[src/rtl/portal_msg_deframer.sv]
// Portal request deframer: parses header+payload beat streams from the message sink
// into tagged payload words, buffered in a small FIFO with a valid/ready output.
module portal_msg_deframer #(
  parameter int METHOD_W    = 6,
  parameter int NUM_METHODS = 16,
  parameter int MAX_WORDS   = 64,
  parameter int DEPTH       = 4
) (
  input  logic                CLK,
  input  logic                RST,
  input  logic                in_rdy,
  output logic                in_en,
  input  logic [31:0]         in_beat,
  output logic                out_valid,
  input  logic                out_ready,
  output logic [31:0]         out_data,
  output logic [METHOD_W-1:0] out_method,
  output logic                out_first,
  output logic                out_last,
  output logic                err_pulse,
  output logic [15:0]         msg_count
);

  localparam int PTR_W = $clog2(DEPTH);
  localparam int CNT_W = PTR_W + 1;

  typedef enum logic [1:0] {S_HDR, S_PAY, S_DROP} state_t;

  typedef struct packed {
    logic [METHOD_W-1:0] method;
    logic [31:0]         data;
    logic                first;
    logic                last;
  } entry_t;

  state_t              r_state;
  logic [15:0]         r_remain;
  logic [METHOD_W-1:0] r_method;
  logic                r_first_flag;
  logic                r_err;
  logic [15:0]         r_msg_count;

  entry_t              r_mem [DEPTH];
  logic [PTR_W-1:0]    r_wr_ptr;
  logic [PTR_W-1:0]    r_rd_ptr;
  logic [CNT_W-1:0]    r_count;

  logic                w_full;
  logic                w_empty;
  logic [15:0]         w_hdr_id;
  logic [15:0]         w_hdr_len;
  logic                w_hdr_bad;
  logic                w_push;
  logic                w_pop;
  entry_t              w_push_entry;
  entry_t              w_head;

  assign w_full    = (r_count == CNT_W'(DEPTH));
  assign w_empty   = (r_count == '0);
  assign w_hdr_id  = in_beat[31:16];
  assign w_hdr_len = in_beat[15:0];
  assign w_hdr_bad = (w_hdr_id >= 16'(NUM_METHODS)) || (w_hdr_len > 16'(MAX_WORDS));

  // DROP drains the stream regardless of FIFO space since nothing is queued there.
  assign in_en = !RST && in_rdy && ((r_state == S_DROP) || !w_full);
  assign w_pop = !w_empty && out_ready;

  // NOTE: every signal written in always_comb gets a default first, so no latch is inferred.
  always_comb begin
    w_push       = 1'b0;
    w_push_entry = '0;
    if (in_en) begin
      case (r_state)
        S_HDR: begin
          if (w_hdr_len == 16'd1 && !w_hdr_bad) begin
            w_push       = 1'b1;
            w_push_entry = '{method: w_hdr_id[METHOD_W-1:0], data: 32'h0, first: 1'b1, last: 1'b1};
          end
        end
        S_PAY: begin
          w_push       = 1'b1;
          w_push_entry = '{method: r_method, data: in_beat, first: r_first_flag,
                           last: (r_remain == 16'd1)};
        end
        default: ;
      endcase
    end
  end

  // NOTE: sequential state uses non-blocking assignments only, so every register sees pre-edge values.
  always_ff @(posedge CLK) begin
    if (RST) begin
      r_state      <= S_HDR;
      r_remain     <= '0;
      r_method     <= '0;
      r_first_flag <= 1'b0;
      r_err        <= 1'b0;
      r_msg_count  <= '0;
    end else begin
      r_err <= 1'b0;
      if (in_en) begin
        case (r_state)
          S_HDR: begin
            if (w_hdr_len == 16'd0) begin
              r_err <= 1'b1;
            end else if (w_hdr_bad) begin
              r_err <= 1'b1;
              if (w_hdr_len > 16'd1) begin
                r_remain <= w_hdr_len - 16'd1;
                r_state  <= S_DROP;
              end
            end else if (w_hdr_len == 16'd1) begin
              r_msg_count <= r_msg_count + 16'd1;
            end else begin
              r_method     <= w_hdr_id[METHOD_W-1:0];
              r_remain     <= w_hdr_len - 16'd1;
              r_first_flag <= 1'b1;
              r_state      <= S_PAY;
            end
          end
          S_PAY: begin
            r_first_flag <= 1'b0;
            r_remain     <= r_remain - 16'd1;
            if (r_remain == 16'd1) begin
              r_msg_count <= r_msg_count + 16'd1;
              r_state     <= S_HDR;
            end
          end
          S_DROP: begin
            r_remain <= r_remain - 16'd1;
            if (r_remain == 16'd1) r_state <= S_HDR;
          end
          default: r_state <= S_HDR;
        endcase
      end
    end
  end

  // NOTE: the small FIFO storage is reset so the presented head reads as all-zero after reset.
  always_ff @(posedge CLK) begin
    if (RST) begin
      r_wr_ptr <= '0;
      r_rd_ptr <= '0;
      r_count  <= '0;
      for (int i = 0; i < DEPTH; i++) r_mem[i] <= '0;
    end else begin
      if (w_push) begin
        r_mem[r_wr_ptr] <= w_push_entry;
        r_wr_ptr        <= r_wr_ptr + PTR_W'(1);
      end
      if (w_pop) r_rd_ptr <= r_rd_ptr + PTR_W'(1);
      case ({w_push, w_pop})
        2'b10:   r_count <= r_count + CNT_W'(1);
        2'b01:   r_count <= r_count - CNT_W'(1);
        default: ;
      endcase
    end
  end

  assign w_head     = r_mem[r_rd_ptr];
  assign out_valid  = !w_empty;
  assign out_data   = w_head.data;
  assign out_method = w_head.method;
  assign out_first  = w_head.first;
  assign out_last   = w_head.last;
  assign err_pulse  = r_err;
  assign msg_count  = r_msg_count;

endmodule

[config.mk]
export PLATFORM = asap7
export DESIGN_NAME = portal_msg_deframer
export DESIGN_NICKNAME = d
export VERILOG_FILES = /design/src/rtl/portal_msg_deframer.sv
export SDC_FILE = /design/constraint.sdc
export NUM_CORES = 1
export LEC_CHECK = 0
export BUFFER_PORTS_ARGS = -buffer_cell BUFx2_ASAP7_75t_R
export CAP_MARGIN = 10
export CORE_MARGIN = 1.5
export CORE_UTILIZATION = 25
export CORNER = WC
export DETAILED_ROUTE_END_ITERATION = 16
export MAX_ROUTING_LAYER = M5
export PLACE_DENSITY = 0.53
export SYNTH_ARGS = -nofsm -noshare
export SYNTH_HDL_FRONTEND = slang
export SYNTH_SLANG_ARGS = --single-unit
export TNS_END_PERCENT = 100
[constraint.sdc]
# times in ps, capacitances in fF
create_clock -name CLK -period 730 [get_ports CLK]
set_input_delay 73 -clock CLK [delete_from_list [all_inputs] [get_ports CLK]]
set_output_delay 73 -clock CLK [all_outputs]
set_load 5 [all_outputs]
==> results of run 1 <==
cells in the final DEF (no fill, tap or decap), types with 49 or more instances in the layout:
cell	instances
OA21x2	86
AND3x1	92
NAND2x1	67
NOR2x1	59
INVx1	129
OA211x2	49
BUFx2	122
AO21x1	176
OAI21x1	93
DFFHQNx1	209
critical path, stage by stage (launching register included):
cell and delay (ps):
DFFHQNx2 125, INVx2 101, OA211x2 104, AO21x1 45, BUFx2 49
per-stage QoR:
| step | hold slack [ps] | utilization [%] | setup WS (ps) | cells |
|---|---|---|---|---|
| after floorplan | 83.1 | - | 97.1 | 1255 |
| after global placement | 87.3 | 26.2 | 42.4 | 1452 |
| after detailed placement | 87.0 | 26.2 | 38.1 | 1452 |
| after CTS | 1.24 | 27.2 | 91.5 | 1486 |
| after global routing | 0.753 | 27.2 | 68.1 | 1486 |
| final | 3.51 | 27.2 | 107 | 1486 |
logic make-up after synthesis:
group	count (synthesis)	synth area share, %
AO/OA/AOI/OAI	445	29.5
AND/OR/NAND/NOR	335	19.5
buffers and inverters	244	9.65
flip-flops	211	39.3
XOR/XNOR	20	2.06
worst paths after layout:
| kind | start | end | slack [ps] | depth (start not counted) |
|---|---|---|---|---|
| max | register | out_data[2] | 107 | 4 |
| min | in_beat[31] | r_mem[0][33] | 4 | 2 |
| max reg2reg | r_state[0] | r_remain[6] | 122 | 8 |
| min reg2reg | r_first_flag | r_first_flag | 87 | 1 |
power by group through the flow:
| stage | registers, mW | logic (mW) | clock network (mW) |
|---|---|---|---|
| finish | 0.278 | 0.0463 | 0.218 |
| detailed placement | 0.287 | 0.0457 | 0 |
| floorplan | 0.285 | 0.0375 | 0 |
| global route | 0.278 | 0.0490 | 0.229 |
| global placement | 0.287 | 0.0455 | 0 |
| CTS | 0.278 | 0.0467 | 0.221 |
sequential cells by signal, indices dropped and copies added (netlist names), named ones only:
| name | flops |
|---|---|
| err_pulse | 1 |
| msg_count | 16 |
| r_count | 3 |
| r_first_flag | 1 |
| r_mem | 160 |
| r_method | 6 |
| r_rd_ptr | 2 |
| r_remain | 16 |
| r_state | 2 |
| r_wr_ptr | 2 |
cell type report:
type,count,area [sq um],share of cell area (%)
Timing Repair Buffer,137,11.0,6.48
Clock inverter,1,0.117,0.0690
Inverter,131,5.77,3.41
Tap cell,184,5.37,3.17
Clock buffer,22,5.42,3.21
Sequential cell,211,61.6,36.4
Multi-Input combinational cell,800,79.9,47.2
metal layers:
metal / share of wire, % / vias to the layer above
M1: - / 4368
M2: 43 / 6192
M3: 47 / 395
M4: 6.1 / 73
M7: 0 / -
M6: 0 / 0
M5: 3.5 / 0
==> out/qor.yml, run 1 <==
clock_tree:
  clockRootBuffer: "BUFx8"
  clock_latency_ps: 116
  hold_buffers: 11
  cts_resized: 0
  cts_made_buffers: 14
  cts_sinks: 211
  cts_buffer_depth: 3
  cts_tree: "done"
  postCtsSetupBuffers: 0
  path_clk_slew_ps: 23
  cts.htree.levels: 1
drt:
  wl_m3_um: 1750
  antenna_left: 0
  wl_m2_um: 1620
  dr.pass1.iters: 3
  remaining_drc_errors: 0
  drtIter0Drc: 305
  route.m4.wl_um: 227
  wl_um: 3730
  vias: 11000
  viasPerCell: 7.42
  drt-wirelength-per-cell_um: 2.51
sta:
  fin_setup_tns_ps: 0
  worst_pin_slew_ps: 222
  timing.slew.headroom_pct: 30.7
  rsz0062_at_grt: "no"
  finalSetupViolations: 0
  fin_crit_ps: 623
  hold_violations: 0
  fmax_mhz: 1600
  finalMaxSlewViolations: 0
  fin_crit_sh_pct: 85.4
  finClkSkew_ps: 10.7
power_and_ir_drop:
  internal-power_mw: 0.411
  p_sw_share_pct: 23.7
  powerDensity_nw_per_um2: 3200
  ir_drop_uv: 1460
  power.total_mw: 0.542
  power_frac_comb_pct: 8.5
  clkPwrFrac_pct: 40.2
  p_leak_nw: 2430
  power_switching_mw: 0.128
  pwr-share-seq_pct: 51.3
global_route:
  gr-max-usage-layer: "M2"
  grt_max_degree: 79
  grt_pass1_wl_um: 5620
  m4_usage_pct: 1.22
  grtUsagem2_pct: 13.1
  use_m3_pct: 11.1
  grt_overflow: 0
  track_usage_pct: 7.18
  first_global_vias: 10100
die:
  start_util_pct: 25.2
  die-area_sq_um: 785
  die_x_um: 28.0
  coreArea_sq_um: 621
  die_y_um: 28.0
  rows: 92
  ioPinCount: 95
run_status:
  outcome: "finished, final reports clean"
logic_synthesis:
  avgSynthCellArea_sq_um: 0.125
  ys_warn_count: 1
  yosysTopAreaCell: "DFFHQNx1"
  synth_common_cells: "DFFHQNx1, AO21x1, INVx1"
  synthMostInstantiatedCell: "DFFHQNx1"
  synthCells: 1255
  synth_fp_nets: 1291
  yosys-top-cells-area: "DFFHQNx1, AO21x1, OAI21x1"
  ys_ff_latch: 211
  netlist_area_sq_um: 157
  ys_async_sr_fraction_pct: 0
  synthFlopType: "DFFHQNx1"
  post_synth_num_cell_types: 34
  yosysTopAreaCellShare_pct: 39.3
  yosysSeqAreaShare_pct: 39.3
setup_path:
  crit_arrival_ps: 550
  worstSetupEndpointType: "output port"
  critPathKind: "reg2out"
  worstSetupStartpointType: "register"
  cp_max_fo: 40
  required_ps: 657
final_layout:
  fillers: 2702
  fin_nets: 1331
  area_growth_pct: 8.05
  diodes: 0
  final_area_sq_um: 169
  drive_gt1_share_pct: 27.7
run:
  maxCapViolCount: 0
placement:
  placed_area_sq_um: 163
  place_hpwl_um: 2480
  place_congestion: 0.575
  portBuffers: 94
hold_path:
  hold_class: "in2reg"
Note: power is estimated with default switching activity, not from simulation.
==> inputs of run 2 (changes only) <==
--- a/config.mk
+++ b/config.mk
@@ -7,7 +7,7 @@
 export LEC_CHECK = 0
 export BUFFER_PORTS_ARGS = -buffer_cell BUFx2_ASAP7_75t_R
 export CAP_MARGIN = 10
-export CORE_MARGIN = 1.5
+export CORE_MARGIN = 1
 export CORE_UTILIZATION = 25
 export CORNER = WC
 export DETAILED_ROUTE_END_ITERATION = 16
==> run 2 against run 1 <==
  * Sequential share of layout area down 0.13 points
  * Fmax down 8.6%
  * Critical path type unchanged
  * Final area up 0.37%
  * Sequential power about the same
  * Clock-buffer cell count up 2
  * Register-to-register slack better by 3 ps
  * Clock skew down 1.1 ps
  * Worst hold slack better by 3.0 ps
  * Flip-flop and latch count unchanged
  * Clock power up 5%
==> out/qor.yml, run 2 (same netlist as run 1, synthesis figures left out) <==
final_layout:
  fin_nets: 1338  # +0.53%
  mostFrequentLayoutCells: "DFFHQNx1, AO21x1, BUFx2"
  drive_gt1_share_pct: 28.2  # +0.44 points
  fin_cells: 1494  # +0.54%
  fin_util_pct: 27.4  # +0.16 points
  largest_register_ffs: 160  # unchanged
  diodes: 0  # unchanged
  multi_input_area_sq_um: 79.9  # unchanged
  fillers: 2780  # +2.9%
  layout_commonest_cell: "DFFHQNx1"
  largest-register: "r_mem"
  ff_latch_area_sq_um: 61.6  # unchanged
  area_growth_pct: 8.45
placement:
  place_hpwl_um: 2530  # +1.8%
  dp.cells: 1461  # +0.62%
  portBuffers: 94  # unchanged
  post-place-ws_ps: 42.6  # +4.48 ps
  place_congestion: 0.587  # +2.1%
setup_path:
  worstSetupEndpointType: "output port"
  reg2reg_to: "msg_count[12]"
  critPathKind: "reg2out"
  worstSetupStartpointType: "register"
  required_ps: 657  # about the same
  rr_startpoint: "r_state[1]"
  cp_slowest_cell: "DFFHQNx2"
  cp_slowest_stage_delay_ps: 149  # +24 ps
  rr_worst_depth: 7  # -1
  crit_chain: "INVx2 > OA211x2 > AO21x1 > BUFx2"
  rrSetupSlack_ps: 124  # +3 ps
  cp_max_fo: 40  # unchanged
  crit_arrival_ps: 609  # +59 ps
drt:
  viasPerCell: 7.56  # +1.9%
  dr.pass1.iters: 4  # +1
  drtIter0Drc: 256  # -16%
  vias: 11300  # +2.5%
  wl_um: 3820  # +2.4%
  antenna_left: 0  # unchanged
  drt-wirelength-per-cell_um: 2.56  # +1.8%
  remaining_drc_errors: 0  # unchanged
run:
  maxCapViolCount: 0  # unchanged
clock_tree:
  cts_tree: "done"
  cts_made_buffers: 14  # unchanged
  path_clk_slew_ps: 23  # about the same
  clockRootBuffer: "BUFx8"
  cts_sinks: 211  # unchanged
  cts_buffer_depth: 3  # unchanged
  clock_latency_ps: 117  # about the same
  postCtsSetupBuffers: 0  # unchanged
  cts.htree.levels: 1  # unchanged
global_route:
  first_global_vias: 10100  # -0.53%
  grt_max_degree: 74  # -6.3%
  grt_pass1_wl_um: 5740  # +2.2%
  track_usage_pct: 8.01  # +0.83 points
  grt_overflow: 0  # unchanged
sta:
  timing.slew.headroom_pct: 24.7  # -5.9 points
  hold_violations: 0  # unchanged
  fmax_mhz: 1470  # -8.6%
  setup_ws_ps: 48.0  # -58.6 ps
  finClkSkew_ps: 9.55  # -1.11 ps
  fin_setup_tns_ps: 0  # unchanged
  finalMaxSlewViolations: 0  # unchanged
  rsz0062_at_grt: "no"
  fin_crit_sh_pct: 93.4  # +8.0 points
  fin_crit_ps: 682  # +58.6 ps
  worst_pin_slew_ps: 241  # +19.0 ps
  finalSetupViolations: 0  # unchanged
power_and_ir_drop:
  p_leak_nw: 2440  # +0.25%
  ir_drop_uv: 1270  # -13%
  power.total_mw: 0.554  # +2.2%
  powerDensity_nw_per_um2: 3260  # +1.8%
die:
  die-area_sq_um: 730  # -7.0%
  start_util_pct: 25.3  # +0.055 points
  die_x_um: 27.0  # -3.6%
  ioPinCount: 95  # unchanged
  rows: 92  # unchanged
  die_y_um: 27.0  # -3.6%
  coreArea_sq_um: 620  # -0.22%
hold_path:
  hold_class: "in2reg"
  min-delay-start: "in_beat[31]"
  hold_path_depth: 2  # unchanged
  holdPathEnd: "r_mem[0][33]"
run_status:
  outcome: "finished, final reports clean"
## run 2: report_power, final
group / internal [mW] / leakage [nW] / switching (mW)
logic: 0.0163 / 1780 / 0.0283
registers: 0.274 / 533 / 0.00406
clock network: 0.132 / 125 / 0.0969
total: 0.422 / 2440 / 0.129
## run 2: worst max path at each step
| stage | endpoint | depth (start not counted) |
|---|---|---|
| floorplan | r_mem[1][34] | 12 |
| global placement | r_mem[1][3] | 9 |
| detailed placement | r_mem[1][39] | 9 |
| CTS | out_data[16] | 4 |
| global route | out_data[16] | 4 |
| finish | out_data[0] | 4 |
## run 2: stage by stage
| step | hold slack, ps | cell area [sq um] |
|---|---|---|
| after floorplan | 83.1 | 157 |
| after global placement | 86.4 | 163 |
| after detailed placement | 87.1 | 163 |
| after CTS | 0.437 | 170 |
| after global routing | 2.68 | 170 |
| final | 6.48 | 170 |
## run 2: final cells by class
cell class / count / share of cell area (%)
tap: 184 / 3.16
multi-input combinational: 800 / 47.1
sequential: 211 / 36.3
timing repair buffer: 144 / 6.60
clock buffer: 24 / 3.50
inverter: 131 / 3.40
## run 2: critical path, delay by kind of cell (launching register included)
kind / cells / cell delay [ps]
buffers and inverters: 2 / 179
AOI/OAI and AO/OA: 2 / 155
DFF: 1 / 149
## run 2: what timing repair did
item,4_1_cts,5_1_grt
resized for setup,0,0
hold buffers,8,1
endpoints found under the hold margin,15,1
## run 2: per-layer routing
layer  vias to the layer above  track usage [%]  wire, um
M2                        6325             15.0      1630
M6                           0                -         0
M7                           -                -         0
M1                        4383                -         -
M5                           0             1.34       104
M4                          87             1.39       283
M3                         504             12.2      1810
==> inputs of run 3 (changes only) <==
--- a/config.mk
+++ b/config.mk
@@ -5,6 +5,7 @@
 export SDC_FILE = /design/constraint.sdc
 export NUM_CORES = 1
 export LEC_CHECK = 0
+export ABC_CLOCK_PERIOD_IN_PS = 570
 export BUFFER_PORTS_ARGS = -buffer_cell BUFx2_ASAP7_75t_R
 export CAP_MARGIN = 10
 export CORE_MARGIN = 1
@@ -12,7 +13,8 @@
 export CORNER = WC
 export DETAILED_ROUTE_END_ITERATION = 16
 export MAX_ROUTING_LAYER = M5
-export PLACE_DENSITY = 0.53
+export PLACE_DENSITY = 0.54
+export SKIP_CTS_REPAIR_TIMING = 1
 export SYNTH_ARGS = -nofsm -noshare
 export SYNTH_HDL_FRONTEND = slang
 export SYNTH_SLANG_ARGS = --single-unit
==> constraint.sdc (replaced) <==
# times in ps, capacitances in fF
create_clock -name CLK -period 570 [get_ports CLK]
set_input_delay 57 -clock CLK [delete_from_list [all_inputs] [get_ports CLK]]
set_output_delay 57 -clock CLK [all_outputs]
set_load 5 [all_outputs]
==> run 3 against run 2 <==
  * Non-clock buffer count is 74 higher
  * Sequential power is 27% higher
  * Power is 29% higher
  * Largest cell class unchanged
  * Critical endpoint is now r_remain[6]
  * Highest routed layer unchanged
  * Critical path type is now reg2reg
  * Core utilization is 1.2 points higher
  * Worst hold slack better by 1.2 ps
==> out/qor.yml, run 3 (same netlist as run 1, synthesis figures left out) <==
sta:
  fin_crit_sh_pct: 95.9
  finalSetupViolations: 0  # unchanged
  hold_violations: 0  # unchanged
  finClkSkew_ps: 10.1  # +0.547 ps
  finalMaxSlewViolations: 0  # unchanged
  timing.slew.headroom_pct: 20.2  # -4.5 points
  fmax_mhz: 1830
  timing.hold.ws_ps: 7.66  # +1.17 ps
  rsz0062_at_grt: "no"
  worst_pin_slew_ps: 255  # +14.5 ps
  fin_crit_ps: 547
die:
  start_util_pct: 25.3  # unchanged
  die_y_um: 27.0  # unchanged
  ioPinCount: 95  # unchanged
  die-area_sq_um: 730  # unchanged
  die_x_um: 27.0  # unchanged
  rows: 92  # unchanged
  coreArea_sq_um: 620  # unchanged
global_route:
  grt_pass1_wl_um: 5730  # -0.17%
  first_global_vias: 10400  # +3.3%
  track_usage_pct: 7.91  # -0.10 points
  grt_overflow: 0  # unchanged
  grt_max_degree: 74  # unchanged
final_layout:
  largest_register_ffs: 160  # unchanged
  fin_cells: 1568  # +5.0%
  fin_nets: 1412  # +5.5%
  multi_input_area_sq_um: 79.9  # unchanged
  area_growth_pct: 13.0
  fillers: 2765  # -0.54%
  fin_util_pct: 28.5  # +1.2 points
  largest-register: "r_mem"
  layout_commonest_cell: "DFFHQNx1"
  drive_gt1_share_pct: 32.0  # +3.8 points
  ff_latch_area_sq_um: 61.6  # unchanged
  diodes: 0  # unchanged
  mostFrequentLayoutCells: "DFFHQNx1, AO21x1, BUFx2"
  final_area_sq_um: 177  # +4.2%
drt:
  antenna_left: 0  # unchanged
  viasPerCell: 7.33  # -3.1%
  drtIter0Drc: 236  # -7.8%
  wl_um: 3780  # -1.1%
  dr.pass1.iters: 4  # unchanged
  remaining_drc_errors: 0  # unchanged
  vias: 11500  # +1.7%
  drt-wirelength-per-cell_um: 2.41  # -5.8%
clock_tree:
  cts_tree: "done"
  path_clk_slew_ps: 23  # about the same
  cts_made_buffers: 14  # unchanged
  clockRootBuffer: "BUFx8"
  cts.htree.levels: 1  # unchanged
  cts_buffer_depth: 3  # unchanged
  clock_latency_ps: 117  # about the same
  cts_sinks: 211  # unchanged
power_and_ir_drop:
  power.total_mw: 0.714  # +29%
  powerDensity_nw_per_um2: 4030  # +24%
  ir_drop_uv: 2170  # +71%
  p_leak_nw: 2600  # +6.8%
setup_path:
  critPathKind: "reg2reg"
  worstSetupStartpointType: "register"
  cp_max_fo: 10  # -75%
  required_ps: 663  # +6 ps
  crit_arrival_ps: 640  # +31 ps
  rrSetupSlack_ps: 23  # -101 ps
  worstSetupEndpointType: "register"
run:
  maxCapViolCount: 0  # unchanged
placement:
  portBuffers: 94  # unchanged
  placed_area_sq_um: 170  # +4.1%
  place_congestion: 0.584  # -0.51%
  place_hpwl_um: 2570  # +1.7%
  dp.cells: 1535  # +5.1%
hold_path:
  hold_class: "in2reg"
run_status:
  outcome: "finished, final reports clean"
==> run 3: changes by cell type in the layout (fill, tap and decap cells not counted), sizes merged <==
cell,previous run,this run
BUF,168,238
INV,131,134
CKINVDC,0,1
==> run 3: worst paths after layout <==
kind          startpoint           end  cells after the start
max           r_state[0]   r_remain[6]                      9
max reg2reg   r_state[0]   r_remain[6]                      9
min reg2reg  r_method[4]   r_method[4]                      2
min          in_beat[25]  r_mem[0][27]                      3
==> run 3: metal layers <==
layer | global-route usage (%) | vias to the layer above | wire length [um]
M1 | - | 4531 | -
M2 | 15.2 | 6419 | 1660
M3 | 12.1 | 468 | 1790
M4 | 1.13 | 71 | 254
M5 | 1.10 | 0 | 75
M6 | - | 0 | 0
M7 | - | - | 0
==> run 3: cell type report <==
cell class              count  area share (%)
multi-input cells         800            45.2
flip-flops and latches    211            34.8
repair buffers            218            10.2
inverters                 131            3.27
clock buffers              20            3.19
well taps                 184            3.03
clock inverters             4           0.305
==> run 3: stage by stage <==
step                      TNS (ps)  setup slack, ps
after global routing             0             7.18
after global placement       -7137            -59.2
after floorplan              -1150            -23.3
final                            0             23.2
after detailed placement     -7346            -62.8
after CTS                     -159            -13.6
==> run 3: power by group <==
group	total [mW]	leakage, nW	switching (mW)	internal [mW]
registers	0.354	533	0.00252	0.351
logic	0.0671	1940	0.0399	0.0252
clock network	0.293	127	0.127	0.166
total	0.714	2600	0.169	0.542
==> run 3: worst max-delay path, cell delays in order (launching register included) <==
cell and delay (ps):
DFFHQNx1 105, NAND2x1 61, NOR2x1 31, AO211x2 46, BUFx3 33, NOR3x1 62, BUFx2 76, OAI21x1 35
AO221x1 55, INVx1 16
